--- src/rtl/ex_sched.sv ---
// EX-stage scheduler: tracks in-flight multiplies, detects RAW/WAW and
// writeback-port hazards, and sequences the single writeback port.
module ex_sched #(
  parameter int MUL_DELAY = 4
) (
  input  logic       clk,
  input  logic       reset,
  input  logic       freeze,
  input  logic       issue_valid,
  input  logic       issue_is_mul,
  input  logic       issue_wen,
  input  logic [4:0] issue_rd,
  input  logic [4:0] issue_rs1,
  input  logic [4:0] issue_rs2,
  input  logic       issue_use_rs1,
  input  logic       issue_use_rs2,
  output logic       issue_stall,
  output logic       wb_valid,
  output logic       wb_is_mul,
  output logic [4:0] wb_rd,
  output logic [3:0] mul_inflight
);

  logic [MUL_DELAY:1] stg_vld;
  logic [MUL_DELAY:1] stg_wen;
  logic [4:0]         stg_rd [1:MUL_DELAY];

  logic [MUL_DELAY:1] nxt_vld;
  logic [MUL_DELAY:1] nxt_wen;
  logic               wen_eff;
  logic               raw_hit;
  logic               waw_hit;
  logic               port_busy;
  logic               accept;

  function automatic logic [3:0] count_ones(input logic [MUL_DELAY:1] v);
    logic [3:0] cnt;
    cnt = 4'd0;
    for (int i = 1; i <= MUL_DELAY; i++) begin
      cnt = cnt + {3'd0, v[i]};
    end
    return cnt;
  endfunction

  // Writes to x0 are discarded up front, so they never claim the port or a hazard.
  assign wen_eff   = issue_wen && (issue_rd != 5'd0);
  assign port_busy = stg_vld[MUL_DELAY-1] && stg_wen[MUL_DELAY-1];

  always_comb begin
    raw_hit = 1'b0;
    waw_hit = 1'b0;
    for (int i = 1; i <= MUL_DELAY; i++) begin
      if (stg_vld[i] && stg_wen[i]) begin
        if (issue_use_rs1 && (issue_rs1 != 5'd0) && (issue_rs1 == stg_rd[i])) raw_hit = 1'b1;
        if (issue_use_rs2 && (issue_rs2 != 5'd0) && (issue_rs2 == stg_rd[i])) raw_hit = 1'b1;
        if (wen_eff && (issue_rd == stg_rd[i]))                               waw_hit = 1'b1;
      end
    end
  end

  assign issue_stall = issue_valid &&
                       (raw_hit || waw_hit || (!issue_is_mul && wen_eff && port_busy));
  assign accept      = issue_valid && !issue_stall && !freeze;

  always_comb begin
    nxt_vld    = '0;
    nxt_wen    = '0;
    nxt_vld[1] = accept && issue_is_mul;
    nxt_wen[1] = wen_eff;
    for (int i = 2; i <= MUL_DELAY; i++) begin
      nxt_vld[i] = stg_vld[i-1];
      nxt_wen[i] = stg_wen[i-1];
    end
  end

  // Stage boundary: tracking pipeline control and writeback register
  always_ff @(posedge clk) begin
    if (reset) begin
      stg_vld      <= '0;
      stg_wen      <= '0;
      wb_valid     <= 1'b0;
      wb_is_mul    <= 1'b0;
      wb_rd        <= 5'd0;
      mul_inflight <= 4'd0;
    end else if (!freeze) begin
      stg_vld      <= nxt_vld;
      stg_wen      <= nxt_wen;
      mul_inflight <= count_ones(nxt_vld);
      if (port_busy) begin
        wb_valid  <= 1'b1;
        wb_is_mul <= 1'b1;
        wb_rd     <= stg_rd[MUL_DELAY-1];
      end else if (accept && !issue_is_mul && wen_eff) begin
        wb_valid  <= 1'b1;
        wb_is_mul <= 1'b0;
        wb_rd     <= issue_rd;
      end else begin
        wb_valid  <= 1'b0;
        wb_is_mul <= 1'b0;
        wb_rd     <= 5'd0;
      end
    end
  end

  // Stage boundary: destination indices travel beside the valid bits
  always_ff @(posedge clk) begin
    if (!freeze) begin
      stg_rd[1] <= issue_rd;
      for (int i = 2; i <= MUL_DELAY; i++) begin
        stg_rd[i] <= stg_rd[i-1];
      end
    end
  end

endmodule

--- config.mk ---
export PLATFORM = asap7
export DESIGN_NAME = ex_sched
export DESIGN_NICKNAME = d
export VERILOG_FILES = /design/src/rtl/ex_sched.sv
export SDC_FILE = /design/constraint.sdc
export NUM_CORES = 1
export LEC_CHECK = 0
export BUFFER_PORTS_ARGS = -buffer_cell BUFx2_ASAP7_75t_R
export CORE_MARGIN = 1.5
export CORE_UTILIZATION = 32
export CORNER = TC
export CTS_CLUSTER_DIAMETER = 25
export DETAILED_ROUTE_END_ITERATION = 6
export GPL_TIMING_DRIVEN = 0
export PLACE_DENSITY = 0.61
export SLEW_MARGIN = 0
export SYNTH_ARGS = -nofsm -noshare
export SYNTH_HDL_FRONTEND = slang
export SYNTH_SLANG_ARGS = --single-unit
export TNS_END_PERCENT = 20
--- constraint.sdc ---
# times in ps, capacitances in fF
create_clock -name clk -period 460 [get_ports clk]
set_clock_uncertainty 15 [all_clocks]
set_input_delay 69 -clock clk [delete_from_list [all_inputs] [get_ports clk]]
set_output_delay 69 -clock clk [all_outputs]
set_load 10 [all_outputs]
--- asap7_excerpts/config.mk ---
# Some lines of asap7/config.mk
# A value set with ?= is a default, which the design's own settings replace.
export DONT_USE_CELLS          = *x1p*_ASAP7* *xp*_ASAP7*
export DONT_USE_CELLS          += SDF* ICG*
export IO_PLACER_H             ?= M4
export IO_PLACER_V             ?= M5
export PLACE_DENSITY ?= 0.60
export MIN_ROUTING_LAYER       ?= M2
export MIN_CLK_ROUTING_LAYER   ?= M4
export MAX_ROUTING_LAYER       ?= M7
--- asap7_excerpts/tech.lef ---
# Some lines of asap7/lef/asap7_tech_1x_201209.lef
LAYER M2
  TYPE ROUTING ;
  DIRECTION HORIZONTAL ;
  WIDTH 0.018 ;
  PITCH 0.045 0.036 ;
END M2
LAYER M3
  TYPE ROUTING ;
  DIRECTION VERTICAL ;
  PITCH 0.036 ;
  WIDTH 0.018 ;
END M3
LAYER M4
  TYPE ROUTING ;
  DIRECTION HORIZONTAL ;
  PITCH 0.048 ;
  WIDTH 0.024 ;
END M4
LAYER M5
  TYPE ROUTING ;
  DIRECTION VERTICAL ;
  PITCH 0.048 ;
  WIDTH 0.024 ;
END M5
LAYER M6
  TYPE ROUTING ;
  DIRECTION HORIZONTAL ;
  PITCH 0.064 ;
  WIDTH 0.032 ;
END M6
LAYER M7
  TYPE ROUTING ;
  DIRECTION VERTICAL ;
  PITCH 0.064 ;
  WIDTH 0.032 ;
  TYPE ROUTING ;
  DIRECTION VERTICAL ;
END M7
# Some lines of asap7/lef/asap7sc7p5t_28_R_1x_220121a.lef
SITE asap7sc7p5t
  CLASS CORE ;
  SIZE 0.054 BY 0.270 ;
END asap7sc7p5t
--- asap7_excerpts/setRC.tcl ---
# Some lines of asap7/setRC.tcl
# Resistance in kohm and capacitance in fF, per um of wire. Final timing uses extracted values instead.
set_layer_rc -layer M2 -resistance 4.62311E-02 -capacitance 1.84542E-01
set_layer_rc -layer M3 -resistance 3.63251E-02 -capacitance 1.53955E-01
set_layer_rc -layer M4 -resistance 2.03083E-02 -capacitance 1.89434E-01
set_layer_rc -layer M5 -resistance 1.93005E-02 -capacitance 1.71593E-01
set_layer_rc -layer M6 -resistance 1.18619E-02 -capacitance 1.76146E-01
set_layer_rc -layer M7 -resistance 1.25311E-02 -capacitance 1.47030E-01
set_wire_rc -signal -resistance 3.23151E-02 -capacitance 1.73323E-01
set_wire_rc -clock -resistance 5.13971E-02 -capacitance 1.44549E-01
--- asap7_excerpts/cells.lib ---
/* Parts of the Liberty data used for synthesis and timing (excerpt, values as in the source). It
   holds, for a selection of cell families, the type with the most instances after synthesis of the
   first run. It also covers part of the worst setup path after synthesis of the first run. Some of
   that path's arcs have their delay table, in full. Of an arc's conditions, only those that set its
   delay on the path are kept. All files have the units and conditions of the first. Everything else
   is left out. */
/* asap7/lib/NLDM/asap7sc7p5t_AO_RVT_TT_nldm_211120.lib.gz */
library (asap7sc7p5t_AO_RVT_TT_nldm_211120) {
  delay_model : table_lookup;
  capacitive_load_unit (1,ff);
  leakage_power_unit : "1pW";
  time_unit : "1ps";
  voltage_unit : "1V";
  input_threshold_pct_fall : 50;
  input_threshold_pct_rise : 50;
  nom_temperature : 25;
  nom_voltage : 0.7;
  output_threshold_pct_fall : 50;
  output_threshold_pct_rise : 50;
  slew_lower_threshold_pct_fall : 10;
  slew_lower_threshold_pct_rise : 10;
  slew_upper_threshold_pct_fall : 90;
  slew_upper_threshold_pct_rise : 90;
  operating_conditions (PVT_0P7V_25C) {
    process : 1;
    temperature : 25;
    voltage : 0.7;
  }
  lu_table_template (delay_template_7x7_x1) {
    variable_1 : input_net_transition;
    variable_2 : total_output_net_capacitance;
  }
  cell (AO21x1_ASAP7_75t_R) {
    area : 0.08748;
    pin (Y) {
      direction : output;
      function : "(A1 * A2) + (B)";
      timing () {
        related_pin : "B";
        timing_sense : positive_unate;
        timing_type : combinational;
        when : "(!A1 * A2)";
        cell_fall (delay_template_7x7_x1) {
          index_1 ("5, 10, 20, 40, 80, 160, 320");
          index_2 ("0.72, 1.44, 2.88, 5.76, 11.52, 23.04, 46.08");
          values ( \
            "20.81, 23.8612, 29.1279, 38.7999, 57.5879, 94.9455, 169.559", \
            "22.0584, 25.1099, 30.3734, 40.0511, 58.8442, 96.2096, 170.819", \
            "24.6174, 27.6486, 32.9208, 42.6057, 61.4042, 98.7667, 173.379", \
            "28.9417, 32.0751, 37.433, 47.1668, 65.987, 103.329, 177.942", \
            "35.149, 38.4277, 43.9538, 53.8348, 72.8262, 110.203, 184.794", \
            "44.1108, 47.6239, 53.3742, 63.4855, 82.4563, 120.003, 194.66", \
            "57.3373, 61.3034, 67.5283, 77.9373, 96.9572, 134.506, 209.271" \
          );
        }
      }
    }
    pin (A1) {
      direction : input;
      capacitance : 0.556025;
      rise_capacitance : 0.556025;
      fall_capacitance : 0.547479;
    }
    pin (A2) {
      direction : input;
      capacitance : 0.57002;
      rise_capacitance : 0.57002;
      fall_capacitance : 0.56961;
    }
    pin (B) {
      direction : input;
      capacitance : 0.570737;
      rise_capacitance : 0.56451;
      fall_capacitance : 0.570737;
    }
  }
}
/* asap7/lib/NLDM/asap7sc7p5t_INVBUF_RVT_TT_nldm_220122.lib.gz */
library (asap7sc7p5t_INVBUF_RVT_TT_nldm_211120) {
  lu_table_template (delay_template_7x7_x1) {
    variable_1 : input_net_transition;
    variable_2 : total_output_net_capacitance;
  }
  cell (BUFx6f_ASAP7_75t_R) {
    area : 0.1458;
    pin (Y) {
      direction : output;
      function : "A";
      timing () {
        related_pin : "A";
        timing_sense : positive_unate;
        timing_type : combinational;
        cell_fall (delay_template_7x7_x1) {
          index_1 ("5, 10, 20, 40, 80, 160, 320");
          index_2 ("2.88, 5.76, 11.52, 23.04, 46.08, 92.16, 184.32");
          values ( \
            "15.8558, 18.1043, 21.8641, 28.5753, 41.4033, 66.7055, 117.228", \
            "17.6858, 19.9362, 23.7036, 30.4251, 43.2495, 68.5685, 119.083", \
            "21.2604, 23.4789, 27.2467, 33.9522, 46.7578, 72.028, 122.543", \
            "27.2737, 29.6023, 33.501, 40.2615, 53.0502, 78.4474, 128.971", \
            "35.5785, 38.1133, 42.1747, 49.1103, 61.9839, 87.2891, 137.748", \
            "46.8189, 49.6562, 54.0969, 61.3466, 74.2953, 99.6163, 150.213", \
            "62.2754, 65.5446, 70.569, 78.3292, 91.6669, 116.761, 167" \
          );
        }
      }
    }
    pin (A) {
      direction : input;
      capacitance : 1.20287;
      rise_capacitance : 1.20169;
      fall_capacitance : 1.20287;
    }
  }
  cell (INVx1_ASAP7_75t_R) {
    area : 0.04374;
    leakage_power () {
      value : 51.1588;
    }
    pin (Y) {
      direction : output;
      function : "!A";
    }
    pin (A) {
      direction : input;
      capacitance : 0.619928;
      rise_capacitance : 0.619928;
      fall_capacitance : 0.619647;
    }
  }
}
/* asap7/lib/NLDM/asap7sc7p5t_SEQ_RVT_TT_nldm_220123.lib */
library (asap7sc7p5t_SEQ_RVT_TT_nldm_220123) {
  cell (DFFHQNx1_ASAP7_75t_R) {
    area : 0.2916;
    leakage_power () {
      value : 229.737;
    }
    pin (QN) {
      direction : output;
      function : "IQN";
    }
    pin (CLK) {
      direction : input;
      capacitance : 0.474736;
      rise_capacitance : 0.474467;
      fall_capacitance : 0.474736;
    }
    pin (D) {
      direction : input;
      capacitance : 0.558822;
      rise_capacitance : 0.558822;
      fall_capacitance : 0.555706;
    }
    ff (IQN,IQNN) {
      clocked_on : "CLK";
      next_state : "!D";
    }
  }
}
/* asap7/lib/NLDM/asap7sc7p5t_SIMPLE_RVT_TT_nldm_211120.lib.gz */
library (asap7sc7p5t_SIMPLE_RVT_TT_nldm_211120) {
  lu_table_template (delay_template_7x7_x1) {
    variable_1 : input_net_transition;
    variable_2 : total_output_net_capacitance;
  }
  cell (NAND2x1_ASAP7_75t_R) {
    area : 0.08748;
    leakage_power () {
      value : 91.2355;
    }
    pin (Y) {
      direction : output;
      function : "(!A) + (!B)";
    }
    pin (A) {
      direction : input;
      capacitance : 0.990183;
      rise_capacitance : 0.990183;
      fall_capacitance : 0.953971;
    }
    pin (B) {
      direction : input;
      capacitance : 0.990331;
      rise_capacitance : 0.988843;
      fall_capacitance : 0.990331;
    }
  }
  cell (OR5x1_ASAP7_75t_R) {
    area : 0.11664;
    pin (Y) {
      direction : output;
      function : "(A) + (B) + (C) + (D) + (E)";
      timing () {
        related_pin : "C";
        timing_sense : positive_unate;
        timing_type : combinational;
        cell_fall (delay_template_7x7_x1) {
          index_1 ("5, 10, 20, 40, 80, 160, 320");
          index_2 ("0.72, 1.44, 2.88, 5.76, 11.52, 23.04, 46.08");
          values ( \
            "43.0348, 47.5751, 54.8242, 66.6973, 87.219, 125.387, 200.241", \
            "44.1317, 48.6544, 55.9246, 67.7961, 88.3239, 126.508, 201.35", \
            "46.1618, 50.6988, 57.9767, 69.8347, 90.3825, 128.526, 203.373", \
            "50.0224, 54.5835, 61.8386, 73.7033, 94.2386, 132.428, 207.255", \
            "56.4011, 61.1034, 68.5777, 80.5696, 101.269, 139.418, 214.275", \
            "65.8652, 70.776, 78.4537, 90.8087, 111.851, 150.493, 225.353", \
            "80.3674, 85.7189, 93.9004, 106.673, 128.13, 166.921, 242.318" \
          );
        }
      }
    }
    pin (A) {
      direction : input;
      capacitance : 0.516661;
      rise_capacitance : 0.516661;
      fall_capacitance : 0.515297;
    }
    pin (B) {
      direction : input;
      capacitance : 0.469667;
      rise_capacitance : 0.458156;
      fall_capacitance : 0.469667;
    }
    pin (C) {
      direction : input;
      capacitance : 0.468006;
      rise_capacitance : 0.456165;
      fall_capacitance : 0.468006;
    }
    pin (D) {
      direction : input;
      capacitance : 0.468636;
      rise_capacitance : 0.457041;
      fall_capacitance : 0.468636;
    }
    pin (E) {
      direction : input;
      capacitance : 0.505944;
      rise_capacitance : 0.493509;
      fall_capacitance : 0.505944;
    }
  }
  cell (XNOR2x2_ASAP7_75t_R) {
    area : 0.16038;
    leakage_power () {
      value : 236.537;
    }
    pin (Y) {
      direction : output;
      function : "(A * B) + (!A * !B)";
    }
    pin (A) {
      direction : input;
      capacitance : 0.972655;
      rise_capacitance : 0.968393;
      fall_capacitance : 0.972655;
    }
    pin (B) {
      direction : input;
      capacitance : 0.940348;
      rise_capacitance : 0.940348;
      fall_capacitance : 0.83577;
    }
  }
}
# Use of the excerpt's cells after synthesis of the first run
# synth_cells_by_type
cell_type,n,area_um2
XNOR2x2,40,6.415
DFFHQNx1,38,11.081
NAND2x1,32,2.799
INVx1,32,1.400
AO21x1,11,0.962
BUFx6f,6,0.875
OR5x1,5,0.583
other types (28),129,14.113
all cells,293,38.229

# Slew, load and delay along the worst setup path after synthesis of the first run
# No wires, ideal clock.
# synth_path_start
path_kind,in2reg
input_arrival_ps,69.0
# synth_arcs
cell_type,pins,edge_in_out,in_slew_ps,load_fF,cell_delay_ps,t_out_ps
BUFx6f,A -> Y,fall -> fall,0.0,7.44,17.4,86.4
AND2x4,B -> Y,fall -> fall,13.1,0.47,18.5,104.9
OR5x1,D -> Y,fall -> fall,5.9,0.47,43.3,148.2
OR5x1,C -> Y,fall -> fall,14.3,0.59,44.2,192.4
AND4x1,A -> Y,fall -> fall,15.3,0.91,18.4,210.8
OA221x2,A2 -> Y,fall -> fall,9.8,3.50,43.0,253.7
AND4x2,B -> Y,fall -> fall,20.6,2.38,24.7,278.5
FAx1,A -> SN,fall -> fall,12.3,2.47,73.0,351.4
OR3x1,B -> Y,fall -> fall,56.3,1.56,42.4,393.8
AND3x1,B -> Y,fall -> fall,18.5,0.57,18.7,412.5
AO21x1,B -> Y,fall -> fall,8.1,0.53,20.8,433.3
AND2x2,B -> Y,fall -> fall,10.5,0.56,19.0,452.3
# synth_capture
arrival_time_ps,452.3
t_required_ps,439.5
slack_ps,-12.7

==> impl_metrics.json, run 1 <==
{
  "status": "complete, no violations",
  "die_w_um": 13.9,
  "drc": 0,
  "slew_viol_final": 0,
  "die_area_um2": 194,
  "grt_pass1_wl_um": 1320,
  "area_delta_synth_final_pct": 15.4,
  "internal_power_w": 0.000182,
  "layout.cells.non_filler": 415,
  "rsz0062_at_grt": "yes",
  "power.total_w": 0.000267,
  "antenna_cells": 0,
  "crit_fanout": 8,
  "hpwl_um": 664,
  "synth_cell_types": 35,
  "max_freq_ghz": 2.19,
  "portBuffers": 27,
  "drt_iter0_drc": 50,
  "final_cell_mix": "40 x XNOR2x2, 39 x BUFx2, 36 x DFFHQNx1",
  "num_rows": 40,
  "final-setup-viol-count": 0,
  "dieHeight_um": 13.9,
  "vias": 2707,
  "grt_usage_pct": 5.38,
  "switching_share_pct": 31.9,
  "p_clk_share_pct": 22.3,
  "synth-seq-cells": 38,
  "dpl.cell_count": 400,
  "grt_start_max_net_pins": 14,
  "critPathKind": "reg -> reg",
  "ir_worst_vdd_v": 0.00209,
  "syn_inst": 293,
  "clock_path_buffers": 2,
  "combPwrFrac_pct": 33.0,
  "finalCritPeriodShare_pct": 99.2,
  "power_switching_w": 0.0000850,
  "start_util_pct": 32.5,
  "arrival_ps": 496,
  "core_um2": 118,
  "worstSkewPairLatency_ps": 58,
  "dp_slack_ps": -51.2,
  "ant_nets": 0,
  "cts_tree": "done",
  "yosysWarnings": 3,
  "finalWeightedCongestion": 0.559,
  "layout_commonest_cell": "XNOR2x2",
  "grt_overflow": 0,
  "hold_class": "in -> reg",
  "drive_gt1_share_pct": 48.7,
  "fin_ws_ps": 3.65,
  "hold_buffers": 0,
  "synth_seq_area_share_pct": 29.0,
  "cts_root_buf": "BUFx4",
  "fillCellCount": 566,
  "seq_area_um2": 11.1,
  "seq_power_share_pct": 44.7,
  "avgSynthCellArea_um2": 0.130,
  "path_clk_slew_ps": 26,
  "cts_inserted_buffers": 5,
  "cp.required_ps": 500,
  "cap_violations": 0,
  "viasPerCell": 6.52,
  "wire_per_inst_um": 2.08,
  "dr.pass1.iters": 4,
  "syn-cell-area_um2": 38.2,
  "critPathLaunchType": "flop",
  "io_pins": 35,
  "cts_sinks": 38,
  "p_leak_nw": 36.8,
  "period_needed_ps": 456,
  "grt_pass1_vias": 2460,
  "multi_input_area_um2": 23.8,
  "h-tree-depth": 2,
  "synthArstFlopShare_pct": 0,
  "hold_violations": 0,
  "synthFlopType": "DFFHQNx1",
  "powerDensity_nw_per_um2": 6050,
  "synth_nets": 317,
  "tightest_slew_ps": 67.3,
  "relSlewSlack_pct": 79.0,
  "crit_path_end_kind": "flop",
  "fin_nets": 358,
  "routed_wl_um": 863
}
## per-stage QoR
step,util (%),hold WS (ps),setup TNS (ps),area [um2]
2_1_floorplan,-,51.4,-10.6,38.2
3_3_place_gp,36.1,53.4,-120,42.5
3_5_place_dp,36.1,52.7,-123,42.5
4_1_cts,37.4,19.3,0,44.0
5_1_grt,37.4,19.6,-9.80,44.1
6_report,37.4,20.8,0,44.1
## routing by layer
metal  track usage (%)  wire length [um]  vias to the layer above
M1                   -                 -                     1042
M2                13.3               379                     1489
M6                   0                 0                        0
M4                1.48                67                       21
M7                   0                 0                        -
M3                10.0               399                      155
M5                1.46                17                        0
## kinds of logic (layout without fill, tap and decap cells)
logic type                 after synthesis  after routing  synth area share [%]
other                                    1              1                 0.114
adders and majority gates                1              1                 0.534
buffers and inverters                   53             95                  9.00
DFF                                     38             38                  29.0
and+or+nand+nor                         91             91                  22.3
AOI/OAI and AO/OA                       58             58                  17.4
xor gates and xnor gates                51             51                  21.6
## cells in the mapped netlist, drive strengths merged, types with 3 or more instances
master / n / area share [%]
INV: 32 / 3.7
AND2: 14 / 3.4
OAI22: 7 / 2.7
DFFHQN: 38 / 29
OR5: 6 / 1.9
XNOR2: 46 / 20
AO21: 11 / 2.5
AND3: 3 / 0.69
AO221: 3 / 1.1
NOR2: 5 / 1.1
OA21: 24 / 6.4
OR4: 14 / 3.7
OR3: 11 / 2.5
BUF: 21 / 5.3
NAND2: 33 / 7.7
OA211: 7 / 2.1
XOR2: 5 / 2.1
## critical path, cell delays in order (launching register included)
cell	delay, ps
DFFHQNx1	53
BUFx2	33
OR2x6	35
AO221x1	32
OR3x1	32
AND4x1	22
OA221x2	42
AND4x2	24
FAx1	45
BUFx3	26
OR3x1	32
AND3x1	19
AO21x1	22
AND2x2	19
## registers in the layout (all words and copies together), names as in the netlist
signal and flops:
mul_inflight 3, stg_rd 20, stg_wen 4, wb_rd 5, wb_valid 1, wb_is_mul 1
stg_vld 4
## power groups by stage
stage | Sequential [W] | Combinational [W] | Clock, W
3_3_place_gp | 0.000123 | 0.0000838 | 0
6_report | 0.000119 | 0.0000880 | 0.0000595
4_1_cts | 0.000119 | 0.0000877 | 0.0000604
5_1_grt | 0.000120 | 0.0000914 | 0.0000628
3_5_place_dp | 0.000123 | 0.0000846 | 0
2_1_floorplan | 0.000120 | 0.0000732 | 0
## final timing paths
kind / endpoint / start / depth (start not counted) / slack, ps
hold / removal: stg_rd[0][5]$_DFFE_PN_ / issue_rd[0] / 2 / 21
hold reg to reg: wb_is_mul$_SDFFE_PP0N_ / wb_is_mul$_SDFFE_PP0N_ / 2 / 52
setup reg to reg: mul_inflight[1]$_SDFFE_PP0N_ / stg_vld[3]$_SDFFE_PP0N_ / 13 / 4
setup / recovery: mul_inflight[1]$_SDFFE_PP0N_ / stg_vld[3]$_SDFFE_PP0N_ / 13 / 4
## area by class of cell
| type | instances | area share (%) |
|---|---|---|
| flip-flops and latches | 38 | 25.2 |
| inverters | 32 | 3.17 |
| repair buffers | 34 | 5.85 |
| clock inverters | 3 | 0.562 |
| tie cells | 1 | 0.0992 |
| multi-input cells | 201 | 53.9 |
| clock buffers | 5 | 1.16 |
| well taps | 80 | 5.29 |
| plain buffers | 21 | 4.83 |
## what timing repair did
action | CTS | global route
setup buffers | 7 | 0
gates resized for setup | 4 | 1
pin swaps | 3 | 2
setup endpoints to repair | 4 | 2
(Power assumes the default switching activity.)
==> inputs of run 2 (changes only) <==
--- a/config.mk
+++ b/config.mk
@@ -7,12 +7,12 @@
 export LEC_CHECK = 0
 export BUFFER_PORTS_ARGS = -buffer_cell BUFx2_ASAP7_75t_R
 export CORE_MARGIN = 1.5
-export CORE_UTILIZATION = 32
+export CORE_UTILIZATION = 40
 export CORNER = TC
 export CTS_CLUSTER_DIAMETER = 25
 export DETAILED_ROUTE_END_ITERATION = 6
 export GPL_TIMING_DRIVEN = 0
-export PLACE_DENSITY = 0.61
+export PLACE_DENSITY = 0.7
 export SLEW_MARGIN = 0
 export SYNTH_ARGS = -nofsm -noshare
 export SYNTH_HDL_FRONTEND = slang
==> run 2 against run 1 <==
Against the previous run: register-to-register slack about the same; sequential cell count stayed put; first-iteration DRC count down 56%; sequential share of layout area down 0.14 points; setup slack lost 0.44 ps; total power decreased by 2.5%; worst hold slack lost 3.1 ps; largest cell class unchanged.
==> impl_metrics.json, run 2 (synthesis gave the netlist of run 1 again) <==
{
  "cts_tree": "done",
  "grt_usage_pct": 6.19,
  "p_leak_nw": 37.3,
  "drt_iter0_drc": 22,
  "dpl.cell_count": 390,
  "num_rows": 35,
  "clock_path_buffers": 2,
  "worstSkewPairLatency_ps": 56,
  "h-tree-depth": 2,
  "cts_root_buf": "BUFx2",
  "dr.pass1.iters": 4,
  "area_delta_synth_final_pct": 15.7,
  "layout.cells.non_filler": 411,
  "fin_nets": 364,
  "cp.required_ps": 501,
  "drive_gt1_share_pct": 49.0,
  "max_freq_ghz": 2.19,
  "critPathKind": "reg -> reg",
  "fillCellCount": 472,
  "holdPathEnd": "stg_rd[0][6]$_DFFE_PN_",
  "die_area_um2": 163,
  "cts_sinks": 38,
  "grt_overflow": 0,
  "relSlewSlack_pct": 78.3,
  "grt_start_max_net_pins": 14,
  "ant_nets": 0,
  "reg.largest.list": "stg_rd (20), wb_rd (5)",
  "critPathLaunchType": "flop",
  "dr_wl_m4_um": 61,
  "final-setup-viol-count": 0,
  "dieHeight_um": 12.8,
  "r2r_end": "mul_inflight[1]$_SDFFE_PP0N_",
  "arrival_ps": 498,
  "hold_class": "in -> reg",
  "period_needed_ps": 457,
  "path_cells": "BUFx6f -> AND2x4 -> OR5x1 -> OR5x1 -> AND4x1 -> OA221x2 -> AND4x2 -> FAx1 -> BUFx3 -> OR3x1 -> AND3x1 -> AO21x1 -> AND2x2",
  "antenna_cells": 0,
  "powerDensity_nw_per_um2": 5880,
  "status": "complete, no violations",
  "m2_length_um": 367,
  "final_cell_mix": "43 x BUFx2, 40 x XNOR2x2, 38 x DFFHQNx1",
  "top_register": "stg_rd",
  "ff2ff_setup_slack_ps": 3,
  "ir_worst_vdd_v": 0.00143,
  "slowest_delay_ps": 59,
  "cpMostUsedCell": "OR5x1",
  "path_clk_slew_ps": 38,
  "drc": 0,
  "hpwl_um": 640,
  "grt_pass1_wl_um": 1310,
  "finalCritPeriodShare_pct": 99.3,
  "start_util_pct": 41.6,
  "crit_fanout": 4,
  "final_core_utilization_pct": 48.2,
  "portBuffers": 27,
  "vias": 2680,
  "cap_violations": 0,
  "slowest_stage": "DFFHQNx1",
  "crit_path_end_kind": "flop",
  "rr_worst_depth": 13,
  "regToRegStartpoint": "stg_rd[0][12]$_DFFE_PN_",
  "core_um2": 91.9,
  "layout_commonest_cell": "BUFx2",
  "hp-start": "issue_rd[1]",
  "tns_ps": 0,
  "finalWeightedCongestion": 0.555,
  "routed_wl_um": 837,
  "viasPerCell": 6.52,
  "hold_violations": 0,
  "slew_viol_final": 0,
  "whs_path_depth": 2,
  "cts_inserted_buffers": 5,
  "largest_reg_flops": 20,
  "io_pins": 35,
  "timing.hold.ws_ps": 17.7,
  "tightest_slew_ps": 69.6,
  "wl_m3_um": 387,
  "rsz0062_at_grt": "yes",
  "wire_per_inst_um": 2.04,
  "grt_pass1_vias": 2506,
  "die_w_um": 12.8
}
run 2: changes by cell type in the layout (fill, tap and decap cells not counted), sizes merged:
cell and change:
BUF +6
run 2: metal layers:
layer  part of all wire (%)  global-route usage [%]
M2                       44                    15.2
M3                       46                    11.8
M4                      7.3                    1.43
M5                      2.5                    1.72
M6                        0                       0
M7                        0                       0
run 2: through the flow:
| step | setup WS (ps) | total power (W) | cell area (um2) |
|---|---|---|---|
| final | 3.21 | 0.000260 | 44.2 |
| after floorplan | -10.6 | 0.000194 | 38.2 |
| after global placement | -50.7 | 0.000206 | 42.2 |
| after detailed placement | -51.2 | 0.000207 | 42.2 |
| after global routing | -9.78 | 0.000268 | 44.2 |
| after CTS | 3.35 | 0.000258 | 43.8 |
run 2: timing repair:
action                                 4_1_cts  5_1_grt
setup buffers                                8        5
gates resized for setup                      3        1
pin swaps                                    4        2
hold buffers                                 0        0
setup endpoints to repair                    4        3
endpoints found under the hold margin        0        0
run 2: worst max-delay path by stage:
| stage | slack [ps] | start | to |
|---|---|---|---|
| after detailed placement | -51 | issue_rd[4] | mul_inflight[1]$_SDFFE_PP0N_ |
| after CTS | 3 | stg_rd[0][8]$_DFFE_PN_ | mul_inflight[1]$_SDFFE_PP0N_ |
| after global placement | -51 | issue_rd[4] | mul_inflight[1]$_SDFFE_PP0N_ |
| after global routing | -10 | stg_rd[0][12]$_DFFE_PN_ | mul_inflight[1]$_SDFFE_PP0N_ |
| after floorplan | -11 | issue_rd[2] | mul_inflight[1]$_SDFFE_PP0N_ |
| final | 3 | stg_rd[0][12]$_DFFE_PN_ | mul_inflight[1]$_SDFFE_PP0N_ |
run 2: report_power, final:
group          switching, W  total [W]  internal, W  leakage (nW)
clock             0.0000361  0.0000505    0.0000143         0.622
sequential        0.0000117   0.000119     0.000107          8.57
combinational     0.0000371  0.0000908    0.0000537          28.1
run 2: cell type report:
class	instances	area [um2]	share of cell area, %
inverters	32	1.40	3.16
clock inverters	3	0.248	0.560
well taps	70	2.04	4.61
flip-flops and latches	38	11.1	25.0
clock buffers	5	0.365	0.824
repair buffers	40	3.18	7.19
plain buffers	21	2.13	4.81
tie cells	1	0.0437	0.0989
multi-input cells	201	23.8	53.7
run 2: critical path: cells and delay by family, from the launching register on:
| family | cells | cell delay (ps) |
|---|---|---|
| simple gates | 8 | 224 |
| buf+inv | 2 | 49 |
| flops | 1 | 59 |
| fa+ha+maj | 1 | 45 |
| compound gates | 2 | 63 |
